## src/rtl/vram_fetcher_pkg.sv

```systemverilog
// Shared definitions for the video-memory read fetcher.
//   - fetch_state_t   : FSM state encoding, visible on the fetcher's debug port
//   - WORD_WIDTH      : width of one memory word
//   - ADDR_WIDTH      : width of a memory address
//   - FRAME_*         : default frame-region layout, also used by the VGA
//                       pixel generator so both sides agree on the frame shape
package vram_fetcher_pkg;

    localparam int WORD_WIDTH = 16;
    localparam int ADDR_WIDTH = 16;

    localparam logic [ADDR_WIDTH-1:0] FRAME_BASE_ADDR      = 16'hC000;
    localparam int                    FRAME_WORDS_PER_LINE = 40;
    localparam int                    FRAME_LINES          = 30;

    typedef enum logic [1:0] {
        IDLE  = 2'd0,
        FETCH = 2'd1,
        DRAIN = 2'd2
    } fetch_state_t;

endpackage

```

## src/rtl/vram_fetcher_fifo.sv

```systemverilog
// First-word-fall-through synchronous FIFO.
//   clock, reset : posedge clock, synchronous active-high reset
//   push         : write push_data this cycle
//   push_data    : entry to write
//   pop          : remove the head entry this cycle (ignored when empty)
//   flush        : discard every entry; wins over push and pop
//   head_data    : head entry; holds the last popped entry while empty
//   count        : number of stored entries
//   empty, full  : occupancy flags
module sync_fifo_fwft #(
    parameter int WIDTH = 17,
    parameter int DEPTH = 16,
    localparam int PTR_W = $clog2(DEPTH),
    localparam int CNT_W = PTR_W + 1
) (
    input  logic             clock,
    input  logic             reset,
    input  logic             push,
    input  logic [WIDTH-1:0] push_data,
    input  logic             pop,
    input  logic             flush,
    output logic [WIDTH-1:0] head_data,
    output logic [CNT_W-1:0] count,
    output logic             empty,
    output logic             full
);

    logic [WIDTH-1:0] storage [DEPTH];
    logic [PTR_W-1:0] wr_ptr;
    logic [PTR_W-1:0] rd_ptr;
    logic [WIDTH-1:0] held;
    logic             do_push;
    logic             do_pop;

    assign empty   = (count == '0);
    assign full    = (count == CNT_W'(DEPTH));
    assign do_pop  = pop && !empty;
    assign do_push = push && (!full || do_pop);

    // While empty the head keeps showing the last word that left the FIFO.
    assign head_data = empty ? held : storage[rd_ptr];

    always_ff @(posedge clock) begin
        if (do_push && !flush) begin
            storage[wr_ptr] <= push_data;
        end
    end

    always_ff @(posedge clock) begin
        if (reset) begin
            wr_ptr <= '0;
            rd_ptr <= '0;
            count  <= '0;
            held   <= '0;
        end else if (flush) begin
            wr_ptr <= '0;
            rd_ptr <= '0;
            count  <= '0;
        end else begin
            if (do_push) begin
                wr_ptr <= wr_ptr + 1'b1;
            end
            if (do_pop) begin
                rd_ptr <= rd_ptr + 1'b1;
                held   <= storage[rd_ptr];
            end
            case ({do_push, do_pop})
                2'b10:   count <= count + 1'b1;
                2'b01:   count <= count - 1'b1;
                default: count <= count;
            endcase
        end
    end

endmodule

```

## src/rtl/vram_fetcher.sv

```systemverilog
// Streams one frame of words from a fixed memory region (read port B of the
// shared dual-port memory) into a small FWFT FIFO for the pixel generator.
//   clock, reset      : posedge clock, synchronous active-high reset
//   frame_start       : pulse; starts or restarts a frame fetch
//   mem_address       : port B address; a read is issued on the posedge where
//                       it advances, and its data is captured one posedge later
//   mem_write_enable  : tied low
//   mem_write_data    : tied to zero
//   mem_read_data     : port B read data (one-cycle latency)
//   pix_data          : FIFO head word
//   pix_valid         : FIFO non-empty
//   pix_ready         : consumer accepts pix_data
//   line_end          : head word is the last word of a line
//   frame_done        : one-cycle pulse after the last word of the frame is popped
//   underflow         : sticky; consumer asked for data while fetching and the
//                       FIFO was empty
//   fetch_state       : current FSM state, for observation
//
// Handshake: a word transfers on every posedge where pix_valid and pix_ready
// are both high; pix_data and line_end stay stable while pix_valid is high and
// pix_ready is low. pix_ready while pix_valid is low has no effect.
module vram_fetcher
    import vram_fetcher_pkg::*;
#(
    parameter logic [ADDR_WIDTH-1:0] BASE_ADDR      = FRAME_BASE_ADDR,
    parameter int                    WORDS_PER_LINE = FRAME_WORDS_PER_LINE,
    parameter int                    LINES          = FRAME_LINES,
    parameter int                    FIFO_DEPTH     = 16
) (
    input  logic                  clock,
    input  logic                  reset,
    input  logic                  frame_start,
    output logic [ADDR_WIDTH-1:0] mem_address,
    output logic                  mem_write_enable,
    output logic [WORD_WIDTH-1:0] mem_write_data,
    input  logic [WORD_WIDTH-1:0] mem_read_data,
    output logic [WORD_WIDTH-1:0] pix_data,
    output logic                  pix_valid,
    input  logic                  pix_ready,
    output logic                  line_end,
    output logic                  frame_done,
    output logic                  underflow,
    output fetch_state_t          fetch_state
);

    localparam int CNT_W = $clog2(FIFO_DEPTH) + 1;
    localparam int WC_W  = (WORDS_PER_LINE > 1) ? $clog2(WORDS_PER_LINE) : 1;
    localparam int LC_W  = (LINES > 1) ? $clog2(LINES) : 1;

    localparam logic [WC_W-1:0]  LAST_WORD   = WC_W'(WORDS_PER_LINE - 1);
    localparam logic [LC_W-1:0]  LAST_LINE   = LC_W'(LINES - 1);
    localparam logic [CNT_W:0]   DEPTH_LIMIT = (CNT_W + 1)'(FIFO_DEPTH);

    fetch_state_t state;
    fetch_state_t state_next;

    logic [WC_W-1:0]     word_count;
    logic [LC_W-1:0]     line_count;
    logic                inflight;
    logic                inflight_tag;
    logic [CNT_W-1:0]    fifo_count;
    logic                fifo_empty;
    logic                fifo_full;
    logic [WORD_WIDTH:0] head_entry;
    logic [CNT_W:0]      occupancy;
    logic                pop;
    logic                push;
    logic                issue;
    logic                last_issue;
    logic                last_pop;

    assign mem_write_enable = 1'b0;
    assign mem_write_data   = '0;
    assign fetch_state      = state;

    assign pix_valid = !fifo_empty;
    assign pix_data  = head_entry[WORD_WIDTH-1:0];
    assign line_end  = pix_valid && head_entry[WORD_WIDTH];
    assign pop       = pix_valid && pix_ready;

    // A restart throws away the word that is still on its way back.
    assign push = inflight && !frame_start;

    // Counting the outstanding read guarantees its data always has a slot.
    assign occupancy = {1'b0, fifo_count} + {{CNT_W{1'b0}}, inflight};

    always_ff @(posedge clock) begin
        if (reset) begin
            state <= IDLE;
        end else begin
            state <= state_next;
        end
    end

    always_comb begin
        state_next = state;
        issue      = 1'b0;
        last_issue = 1'b0;
        last_pop   = 1'b0;
        case (state)
            FETCH: begin
                issue      = !frame_start && (occupancy < DEPTH_LIMIT);
                last_issue = issue && (word_count == LAST_WORD) && (line_count == LAST_LINE);
                if (last_issue) begin
                    state_next = DRAIN;
                end
            end
            DRAIN: begin
                // Nothing more can arrive once the in-flight flag is clear.
                last_pop = pop && (fifo_count == CNT_W'(1)) && !inflight;
                if (last_pop) begin
                    state_next = IDLE;
                end
            end
            default: ;
        endcase
        // A restart overrides everything, including a frame that just finished.
        if (frame_start) begin
            state_next = FETCH;
            last_pop   = 1'b0;
        end
    end

    always_ff @(posedge clock) begin
        if (reset) begin
            mem_address  <= BASE_ADDR;
            word_count   <= '0;
            line_count   <= '0;
            inflight     <= 1'b0;
            inflight_tag <= 1'b0;
            frame_done   <= 1'b0;
            underflow    <= 1'b0;
        end else begin
            frame_done <= last_pop;
            if (frame_start) begin
                mem_address <= BASE_ADDR;
                word_count  <= '0;
                line_count  <= '0;
                inflight    <= 1'b0;
                underflow   <= 1'b0;
            end else begin
                inflight <= issue;
                if (issue) begin
                    inflight_tag <= (word_count == LAST_WORD);
                    mem_address  <= mem_address + 1'b1;
                    if (word_count == LAST_WORD) begin
                        word_count <= '0;
                        line_count <= line_count + 1'b1;
                    end else begin
                        word_count <= word_count + 1'b1;
                    end
                end
                if (pix_ready && !pix_valid && (state == FETCH)) begin
                    underflow <= 1'b1;
                end
            end
        end
    end

    sync_fifo_fwft #(
        .WIDTH (WORD_WIDTH + 1),
        .DEPTH (FIFO_DEPTH)
    ) u_fifo (
        .clock     (clock),
        .reset     (reset),
        .push      (push),
        .push_data ({inflight_tag, mem_read_data}),
        .pop       (pop),
        .flush     (frame_start),
        .head_data (head_entry),
        .count     (fifo_count),
        .empty     (fifo_empty),
        .full      (fifo_full)
    );

endmodule

```

## config.mk

```make
export PLATFORM = ihp-sg13g2
export DESIGN_NAME = vram_fetcher
export DESIGN_NICKNAME = d
export VERILOG_FILES = /design/src/rtl/vram_fetcher_pkg.sv /design/src/rtl/vram_fetcher_fifo.sv /design/src/rtl/vram_fetcher.sv
export SDC_FILE = /design/constraint.sdc
export NUM_CORES = 1
export LEC_CHECK = 0
export BUFFER_PORTS_ARGS = -buffer_cell sg13g2_buf_2
export CORE_MARGIN = 25
export CORE_UTILIZATION = 30
export CTS_BUF_LIST = sg13g2_buf_4 sg13g2_buf_8
export CTS_CLUSTER_DIAMETER = 150
export DETAILED_ROUTE_END_ITERATION = 16
export HOLD_SLACK_MARGIN = 0.03
export MAX_ROUTING_LAYER = Metal4
export PLACE_DENSITY = 0.55
export SLEW_MARGIN = 10
export SYNTH_ARGS = -nofsm -noshare
export SYNTH_HDL_FRONTEND = slang
export SYNTH_SLANG_ARGS = --single-unit
```

## constraint.sdc

```tcl
create_clock -name clock -period 1.95 [get_ports clock]
set_input_delay 0.195 -clock clock [delete_from_list [all_inputs] [get_ports clock]]
set_output_delay 0.195 -clock clock [all_outputs]
set_load 0.03 [all_outputs]
```

# Word level (Yosys, flattened, before mapping)
# Memories as Yosys holds them, arrays and structs flattened. A register that Yosys moved wholly into a read port is not among the register bits.
# Cells that the tools add are included.
[totals] register_bits=63 out_inout_bits=55 in_bits=20 wordCells=78 memories=1 mem_bits_rw=272
[mem_list] name="u_fifo.storage" depth=16 width=17 rd=1 rd_clocked_by_memory_dff=1 wr=1 line_no="vram_fetcher_fifo.sv:28" source="logic [WIDTH-1:0] storage [DEPTH];"
[classes] order_cmp=1 eq_ne=12 add_sub_neg=8 n_reduce_logical=29 n_bitwise=2 mux=12
[op_table] op="$mux W17" n=1
[op_table] op="$add A16 B1 Y16 const B" n=1
[op_table] op="$logic_and A1 B1 Y1" n=13
[op_table] op="$add A5 B1 Y5 const B" n=2
[op_table] op="$eq A5 B5 Y1 const B" n=2
[op_table] op="$pmux W5 S2" n=1
[op_table] op="$add A4 B1 Y4 const B" n=2
[op_table] op="$mux W4" n=2
[op_table] op="$add A5 B1 Y6" n=1
[op_table] op="$add A6 B1 Y6 const B" n=1
[op_table] op="$eq A6 B6 Y1 const B" n=1
[op_table] op="$lt A6 B5 Y1 const B" n=1
[op_table] op="$mux W6" n=1
[op_table] op="$ne A3 B3 Y1 const B" n=2
[op_table] op="$reduce_and A2 Y1" n=3
[op_table] op="$reduce_and A3 Y1" n=2
[op_table] op="$eq A5 B1 Y1 const B" n=1
[op_table] op="$logic_not A5 Y1" n=1
[op_table] op="$sub A5 B1 Y5 const B" n=1
[op_table] op="$eq A2 B1 Y1 const B" n=2
[op_table] op="$eq A2 B2 Y1 const B" n=2
[op_table] op="$logic_not A1 Y1" n=4
[op_table] op="$mux W1" n=4
[op_table] op="$mux W2" n=2
[op_table] op="8 further kinds" n=11

# Longest topological paths before layout
# Gate-level depths: netlist of run 1.
[logic_depth] word_depth=9 depth_mapped=9 mapped_depth_nobuf=6

# Modules after synthesis
# From an unflattened synthesis of run 1, not the netlist that was laid out.
[unflattened] hier_cells=1210 area_unflattened_um2=30896.9
[modules_own_cells] mod="sync_fifo_fwft" area_each_um2=27268.1 n_inst=1 seq_area_each_um2=14990.6 cells_each=979
[modules_own_cells] mod="vram_fetcher" area_each_um2=3628.8 n_inst=1 seq_area_each_um2=1616.6 cells_each=231

# Least setup slack after synthesis of run 1
# No wires, ideal clock.
[synth_path] kind="flip-flop to output port" start="register (tool-made name)" end="output line_end" required_time_ns=1.755 path_buffers=3 stages_incl_launch_ff=8 path_slack_ns=0.366 t_arrival_ns=1.389 path_cell_list="dfrbpq_1 -> buf_2 -> buf_2 -> buf_2 -> mux4_1 -> nor2b_1 -> a21oi_1 -> a221oi_1"
[synth_lines] item="end: declaration" line_no="vram_fetcher.sv:40" source="output logic line_end,"

==> flow_summary.toml, run 1 <==
[floorplan]
io_pins = 75
taps = 0
start_util_pct = 30.5
dieWidth_um = 364
die-height_um = 364
core_um2 = 97200
die_area_um2 = 133000
row_count = 82

[setup_path]
cp_max_fo = 7
start_kind = "flop"
required_ns = 1.75
critical_path_class = "reg -> out"
end_kind = "output port"
arrival_ns = 1.61

[power_and_ir_drop]
combPwrFrac_pct = 3.8
ir_worst_vdd_mv = 5.53
internal-power_mw = 11.9
p_leak_nw = 4140
switching_share_pct = 15.0
pwr-share-seq_pct = 68.2
clkPwrFrac_pct = 28.1
switchingPower_mw = 2.10
cellPowerDensity_nw_per_um2 = 412

[synth]
synth_area_um2 = 29600
yosys_most_used_dff = "dfrbpq_1"
yosys.area.top_type = "dfrbpq_1"
syn_inst = 1189
synth-seq-cells = 338
avgSynthCellArea_um2 = 24.9
yosysUniqueCellTypes = 37
yosysTopAreaCellShare_pct = 55.9
synth.area.top_cells = "dfrbpq_1 (56%), mux2_1 (19%), mux4_1 (8.8%)"
yosysSeqAreaShare_pct = 55.9
yosysWarnings = 1

[finish]
layout-drive-gt1-share_pct = 12.4
num-fill-cells = 5987
final_area_um2 = 33900
regArea_um2 = 16600
final_cell_mix = "tiehi (338), dfrbpq_1 (335), mux2_1 (298), buf_2 (90), buf_8 (81)"
diodes = 0
mostFrequentLayoutCell = "tiehi"
nNetsFinal = 1675
final_util_pct = 34.9
syn_to_final_growth_pct = 14.6
multi_input_area_um2 = 11300
stdcell_count = 1659

[routing]
avgRoutedWirePerCell_um = 32.4
antenna_left = 0
drc_errors = 0
drtIter0Drc = 375
dr_total_vias = 9676
routed_wl_um = 53800
drt_first_pass_iters = 4
via_per_inst = 5.83
wl_metal3_um = 24600
wl_metal4_um = 501
wl_metal2_um = 28700

[place]
gp_congestion = 0.617
placed_area_um2 = 32400
post-place-ws_ns = 0.0851
dp_cells = 1598
hpwl_um = 40400
portBuffers = 57

[clock_tree]
cts.htree.levels = 3
clock_sinks = 338
cts_tree = "built"
numCtsBuffers = 52
clk_pin_slew_ns = 0.04
clockBufferDepth = 3
root_buffer = "buf_8"
insertion_delay_ns = 0.31
cts_hold_buf = 0

[timing]
worstMarginPinSlew_ns = 0.402
drv_fanout = 0
maxSlewHeadroom_pct = 84.0
fin_crit_sh_pct = 92.7
hold_violations = 0
fmax_ghz = 0.553
finalClockSkew_ns = 0.00835
rsz0062_at_grt = "no"
setup_slack_ns = 0.142
fin_crit_ns = 1.81
final_max_slew_viol_count = 0
tns_ns = 0
setup_violations = 0

[grt]
grt_pass1_vias = 10700
grt-ovfl-total = 0
grt_pass1_wl_um = 80600
grt_usage_pct = 7.29
antenna_found_initial = 0
grt_max_degree = 9

[job]
drv_cap = 0

[status]
outcome = "complete, no violations"

[worst_hold_path]
hold_class = "in -> reg"
==> path summary, 6_finish.rpt <==
kind | start | to | slack, ns | cells after the start
hold / removal | reset | fetch_state[0] | 0.06 | 2
setup reg to reg | u_fifo.count[1] | u_fifo.storage[15][13] | 0.28 | 7
setup / recovery | flop | pix_data[4] | 0.14 | 8
hold reg to reg | u_fifo.held[15] | u_fifo.held[15] | 0.28 | 2
==> metrics by stage <==
step           total power [mW]  hold slack [ns]
4_1_cts                    14.1           0.0345
3_3_place_gp               10.1            0.271
3_5_place_dp               10.1            0.273
2_1_floorplan              10.0            0.261
5_1_grt                    14.4           0.0417
6_report                   14.0           0.0626
==> power groups by stage <==
| stage | clock (mW) | combinational [mW] | sequential [mW] |
|---|---|---|---|
| after detailed placement | 0 | 0.520 | 9.62 |
| after floorplan | 0 | 0.404 | 9.61 |
| after global routing | 4.27 | 0.586 | 9.52 |
| after CTS | 4.01 | 0.523 | 9.52 |
| after global placement | 0 | 0.518 | 9.62 |
| final | 3.92 | 0.525 | 9.52 |
==> cell families after synthesis <==
kind of cell / count (synthesis) / synth area share (%)
AOI/OAI and AO/OA: 82 / 2.69
DFF: 338 / 55.9
and+or+nand+nor: 211 / 6.25
muxes: 378 / 27.8
buffers and inverters: 151 / 5.96
other: 2 / 0.0490
xor gates and xnor gates: 27 / 1.32
==> sequential cells by signal (all words and copies together) (netlist names), 2 cells and up, named ones only <==
name,flops
mem_address,16
u_fifo.held,16
fetch_state,2
u_fifo.storage,272
u_fifo.count,5
u_fifo.wr_ptr,4
line_count,5
u_fifo.rd_ptr,4
word_count,6
==> per-layer routing <==
layer	track usage (%)	share of wire (%)	vias to the layer above
Metal1	-	-	5155
Metal2	12.7	53	4450
Metal3	8.80	46	71
Metal4	0.00317	0.93	0
Metal5	-	0	-
==> what timing repair did <==
item	4_1_cts	5_1_grt
gates resized for setup	15	17
setup endpoints to repair	16	15
pin swaps	1	1
gates cloned	0	0
setup buffers	0	3
==> worst max-delay path, cell delays in order (launching register included) <==
cell	delay, ns
dfrbpq_2	0.22
buf_8	0.11
buf_8	0.10
buf_2	0.13
mux4_1	0.24
mux2_1	0.16
o21ai_1	0.13
o21ai_1	0.08
buf_2	0.12
==> final cells by class <==
class | instances | share of cell area, %
clock buffers | 57 | 3.96
clock inverters | 1 | 0.0535
inverters | 11 | 0.177
multi-input cells | 698 | 33.3
flip-flops and latches | 338 | 48.8
tie cells | 355 | 7.60
repair buffers | 199 | 6.11
==> synth_stat cells, types with 3 or more instances <==
cell        n
and2_1     12
buf_1      87
nor3_1      3
mux2_2      8
a21oi_1    16
nor2_1     43
nand2_1    72
inv_1      11
nand3_1    13
buf_2      17
mux2_1    302
xnor2_1     5
nor4_1      5
nor2b_1     7
nand4_1    14
or3_1       5
dfrbpq_1  338
mux4_1     68
and4_1      3
nand2b_1   20
xor2_1     22
buf_8      30
nor3_2      5
o21ai_1    43
a22oi_1    19
buf_16      4
Power figures use the tool's default switching activity.
==> run 2, diff against run 1 <==
--- a/config.mk
+++ b/config.mk
@@ -7,5 +7,5 @@
 export LEC_CHECK = 0
 export BUFFER_PORTS_ARGS = -buffer_cell sg13g2_buf_2
-export CORE_MARGIN = 25
+export CORE_MARGIN = 20
 export CORE_UTILIZATION = 30
 export CTS_BUF_LIST = sg13g2_buf_4 sg13g2_buf_8
==> constraint.sdc (replaced) <==
create_clock -name clock -period 1.95 [get_ports clock]
set_input_delay 0.39 -clock clock [delete_from_list [all_inputs] [get_ports clock]]
set_output_delay 0.39 -clock clock [all_outputs]
set_load 0.03 [all_outputs]
==> run 2 against run 1 <==
  * Total power up 0.35%
  * Flip-flop and latch count unchanged
  * Global-route usage rose by 0.28 points
  * Sequential share of layout area down 0.60 points
  * Via count shrank 1.0%
  * Critical endpoint is now pix_data[0]
  * Critical path depth is the same
==> flow_summary.toml, run 2 (synthesized netlist as in run 1, its figures left out) <==
[place]
portBuffers = 57
post-place-ws_ns = 0.0726
hpwl_um = 39900
dp_cells = 1613
gp_congestion = 0.603

[floorplan]
taps = 0
die-height_um = 354
start_util_pct = 30.4
dieWidth_um = 354
io_pins = 75
die_area_um2 = 125000
row_count = 82
core_um2 = 97300

[routing]
avgRoutedWirePerCell_um = 31.4
wl_metal2_um = 27200
drtIter0Drc = 286
antenna_left = 0
dr_total_vias = 9575
wl_metal4_um = 272
via_per_inst = 5.66
drc_errors = 0
wl_metal3_um = 25600
routed_wl_um = 53000
drt_first_pass_iters = 4

[grt]
grt-ovfl-total = 0
grt_pass1_wl_um = 80100
grt.busiest_layer = "Metal2"
grt_max_degree = 9
grt_pass1_vias = 10900
antenna_found_initial = 0
metal3_usage_pct = 9.61
use_metal2_pct = 12.6
grt_usage_pct = 7.57
use_metal4_pct = 0.0234

[power_and_ir_drop]
clkPwrFrac_pct = 28.2
switching_share_pct = 15.2
pwr-share-seq_pct = 67.9
combPwrFrac_pct = 3.9
ir_worst_vdd_mv = 12.3
p_leak_nw = 4120
internal-power_mw = 11.9
switchingPower_mw = 2.13
cellPowerDensity_nw_per_um2 = 408

[setup_path]
path_cells = "buf_16, buf_16, mux4_1, mux2_2, nand2b_1, o21ai_1, o21ai_1, buf_2"
start_kind = "flop"
cp_slowest_stage_delay_ns = 0.23
critPathSlowestCell = "dfrbpq_2"
r2r-end = "u_fifo.storage[2][6]"
cp_max_fo = 8
r2r_start = "u_fifo.count[1]"
ff2ff_path_depth = 8
cp-endpoint = "pix_data[0]"
critical_path_class = "reg -> out"
worst-r2r-setup-slack_ns = 0.24
arrival_ns = 1.55
end_kind = "output port"
required_ns = 1.56

[timing]
setup_slack_ns = 0.00572
fin_crit_sh_pct = 99.7
fmax_ghz = 0.514
tns_ns = 0
hold_violations = 0
finalClockSkew_ns = 0.00869
final_max_slew_viol_count = 0
hold_ws_ns = 0.242
drv_fanout = 0
maxSlewHeadroom_pct = 83.7
fin_crit_ns = 1.94
worstMarginPinSlew_ns = 0.407
rsz0062_at_grt = "yes"
setup_violations = 0

[finish]
top_register = "u_fifo.storage"
diodes = 0
largest_register_ffs = 272
num-fill-cells = 6019
syn_to_final_growth_pct = 16.0
layout-drive-gt1-share_pct = 12.7
nNetsFinal = 1707
final_util_pct = 35.3
multi_input_area_um2 = 11300
reg_top3 = "u_fifo.storage: 272 flops, mem_address: 16 flops, u_fifo.held: 16 flops"
mostFrequentLayoutCell = "tiehi"
final_cell_mix = "tiehi (338), dfrbpq_1 (333), mux2_1 (282), buf_1 (117), buf_2 (80)"
regArea_um2 = 16600
stdcell_count = 1691

[clock_tree]
cts_tree = "built"
clk_pin_slew_ns = 0.03
root_buffer = "buf_8"
cts.htree.levels = 3
clockBufferDepth = 3
clock_sinks = 338
numCtsBuffers = 52
insertion_delay_ns = 0.32

[worst_hold_path]
hold_class = "in -> reg"

[job]
drv_cap = 0

[status]
outcome = "complete, no violations"
-- run 2: cell type report --
class | count | area share, %
Clock inverter | 1 | 0.0528
Tie cell | 355 | 7.50
Sequential cell | 338 | 48.2
Inverter | 11 | 0.174
Timing Repair Buffer | 231 | 7.18
Clock buffer | 57 | 3.91
Multi-Input combinational cell | 698 | 32.9
-- run 2: worst max-delay path: cells and delay by family, from the launching register on --
family	cells	cell delay [ns]
AOI/OAI and AO/OA	2	0.17
buffers and inverters	3	0.34
DFF	1	0.23
muxes	2	0.40
and+or+nand+nor	1	0.10
-- run 2: layer usage --
layer | part of all wire [%] | vias up
Metal4 | 0.51 | 0
Metal5 | 0 | -
Metal3 | 48 | 44
Metal2 | 51 | 4311
Metal1 | - | 5220
-- run 2: power by group through the flow --
stage,registers (mW),clock network [mW],logic (mW)
finish,9.53,3.95,0.546
CTS,9.52,4.02,0.539
global route,9.52,4.27,0.616
floorplan,9.61,0,0.404
global placement,9.62,0,0.525
detailed placement,9.62,0,0.528
-- run 2: worst min path at each step --
stage / cells after the start / from / endpoint / slack [ns]
2_1_floorplan: 2 / u_fifo.held[0] / u_fifo.held[0] / 0.26
3_3_place_gp: 2 / u_fifo.held[7] / u_fifo.held[7] / 0.27
3_5_place_dp: 2 / u_fifo.held[12] / u_fifo.held[12] / 0.27
4_1_cts: 2 / reset / inflight / 0.21
5_1_grt: 2 / reset / fetch_state[0] / 0.21
6_report: 2 / reset / inflight / 0.24
-- run 2: metrics by stage --
step / power (mW) / instance area, um^2
2_1_floorplan: 10.0 / 32200
3_3_place_gp: 10.1 / 32500
3_5_place_dp: 10.2 / 32500
4_1_cts: 14.1 / 34200
5_1_grt: 14.4 / 34300
6_report: 14.0 / 34300
-- run 2: what timing repair did --
| item | CTS | global route |
|---|---|---|
| pin swaps | 4 | 6 |
| hold buffers | 0 | 0 |
| setup buffers | 14 | 6 |
| gates resized for setup | 39 | 21 |
| cloned | 0 | 0 |
| setup endpoints to repair | 17 | 17 |
==> run 3, diff against run 2 <==
Settings changed: RECOVER_POWER set to 25.
==> run 3 against run 2 <==
  * Die area did not move
  * Sequential share of layout area rose by 0.056 points
  * Clock power barely moved
  * Critical path depth did not move
  * Routed wire length fell by 0.16%
  * Critical endpoint unchanged
==> flow_summary.toml, run 3 (synthesized netlist as in run 1, its figures left out) <==
[place]
portBuffers = 57
gp_congestion = 0.603
hpwl_um = 39900
post-place-ws_ns = 0.0726

[timing]
hold_violations = 0
finalClockSkew_ns = 0.00861
rsz0062_at_grt = "yes"
setup_slack_ns = 0.00586
fin_crit_sh_pct = 99.7
fmax_ghz = 0.514
maxSlewHeadroom_pct = 83.8
setup_violations = 0
final_max_slew_viol_count = 0
fin_crit_ns = 1.94
drv_fanout = 0
worstMarginPinSlew_ns = 0.407

[setup_path]
critical_path_class = "reg -> out"
arrival_ns = 1.55
ff2ff_path_depth = 8
cp_slowest_stage_delay_ns = 0.23
end_kind = "output port"
r2r-end = "u_fifo.storage[2][6]"
critPathSlowestCell = "dfrbpq_2"
cp_max_fo = 8
r2r_start = "u_fifo.count[1]"
path_cells = "buf_16, buf_16, mux4_1, mux2_2, nand2b_1, o21ai_1, o21ai_1, buf_2"
path_delay_family = "multiplexers"
worst-path-buf-inv = 3
start_kind = "flop"
worst-r2r-setup-slack_ns = 0.21
required_ns = 1.56

[job]
drv_cap = 0

[routing]
drt_first_pass_iters = 4
via_per_inst = 5.68
dr_total_vias = 9597
drc_errors = 0
antenna_left = 0
drtIter0Drc = 313
avgRoutedWirePerCell_um = 31.3
routed_wl_um = 53000

[status]
outcome = "complete, no violations"

[finish]
mostFrequentLayoutCell = "tiehi"
nNetsFinal = 1707
top_register = "u_fifo.storage"
largest_register_ffs = 272
final_util_pct = 35.3
final_cell_mix = "tiehi (338), dfrbpq_1 (334), mux2_1 (282), buf_1 (138), buf_8 (77)"
diodes = 0
reg_top3 = "u_fifo.storage: 272 flops, mem_address: 16 flops, u_fifo.held: 16 flops"
layout-drive-gt1-share_pct = 11.3
syn_to_final_growth_pct = 15.9

[worst_hold_path]
hold_start = "reset"
holdPathStages = 2
hold_class = "in -> reg"
hold_end = "inflight"

[clock_tree]
root_buffer = "buf_8"
cts_tree = "built"
cts.htree.levels = 3
clk_pin_slew_ns = 0.03
numCtsBuffers = 52
insertion_delay_ns = 0.32
clock_sinks = 338
cts_hold_buf = 0
clockBufferDepth = 3

[grt]
grt_max_degree = 9
antenna_found_initial = 0
grt_pass1_wl_um = 80100
grt_pass1_vias = 10900
grt-ovfl-total = 0
grt_usage_pct = 7.57

[floorplan]
dieWidth_um = 354
start_util_pct = 30.4
row_count = 82
core_um2 = 97300
taps = 0
die_area_um2 = 125000
io_pins = 75
die-height_um = 354

[power_and_ir_drop]
total_power_mw = 14.0
cellPowerDensity_nw_per_um2 = 409
ir_worst_vdd_mv = 9.90
p_leak_nw = 4120
[run 3: repair_timing]
item,4_1_cts,5_1_grt
setup buffers,14,6
resized for setup,39,21
setup endpoints to repair,17,17
pin swaps,4,6
gates cloned,0,0
[run 3: worst max-delay path by stage]
stage                          from               endpoint  cells past startpoint
floorplan                      flop               line_end                      7
CTS                            flop            pix_data[0]                      8
global route                   flop            pix_data[0]                      8
global placement        frame_start  u_fifo.storage[13][0]                      8
finish                         flop            pix_data[0]                      8
detailed placement  u_fifo.count[1]            pix_data[8]                      9
[run 3: power breakdown]
part           switching [mW]  total [mW]  internal (mW)
clock network            1.78        3.94           2.16
logic                   0.315       0.546          0.230
registers              0.0346        9.53           9.49
total                    2.13        14.0           11.9
[run 3: worst register-to-register path, stage delays in order (launching register included)]
cell	delay, ns
dfrbpq_1	0.26
or4_1	0.13
buf_1	0.11
o21ai_1	0.08
buf_1	0.15
nor3_2	0.16
nand2_1	0.38
buf_2	0.21
mux2_1	0.15
[run 3: stage by stage]
stage,TNS [ns],hold WS (ns),cells,instance area [um^2]
floorplan,0,0.261,1542,32200
global placement,0,0.269,1612,32500
detailed placement,0,0.274,1613,32500
CTS,-0.520,0.207,1685,34200
global route,-1.93,0.207,1691,34300
finish,0,0.244,1691,34300
[run 3: area by class of cell]
type | count | area [um^2]
clock buffers | 57 | 1340
clock inverters | 1 | 18.1
fillers | 6030 | 63000
inverters | 11 | 59.9
multi-input cells | 698 | 11300
flip-flops and latches | 338 | 16600
tie cells | 355 | 2580
repair buffers | 231 | 2430
[run 3: metal layers]
metal | wire [um] | GRT usage (%) | up-vias
Metal1 | - | - | 5219
Metal2 | 27200 | 12.6 | 4330
Metal3 | 25500 | 9.61 | 48
Metal4 | 229 | 0.0234 | 0
Metal5 | 0 | - | -
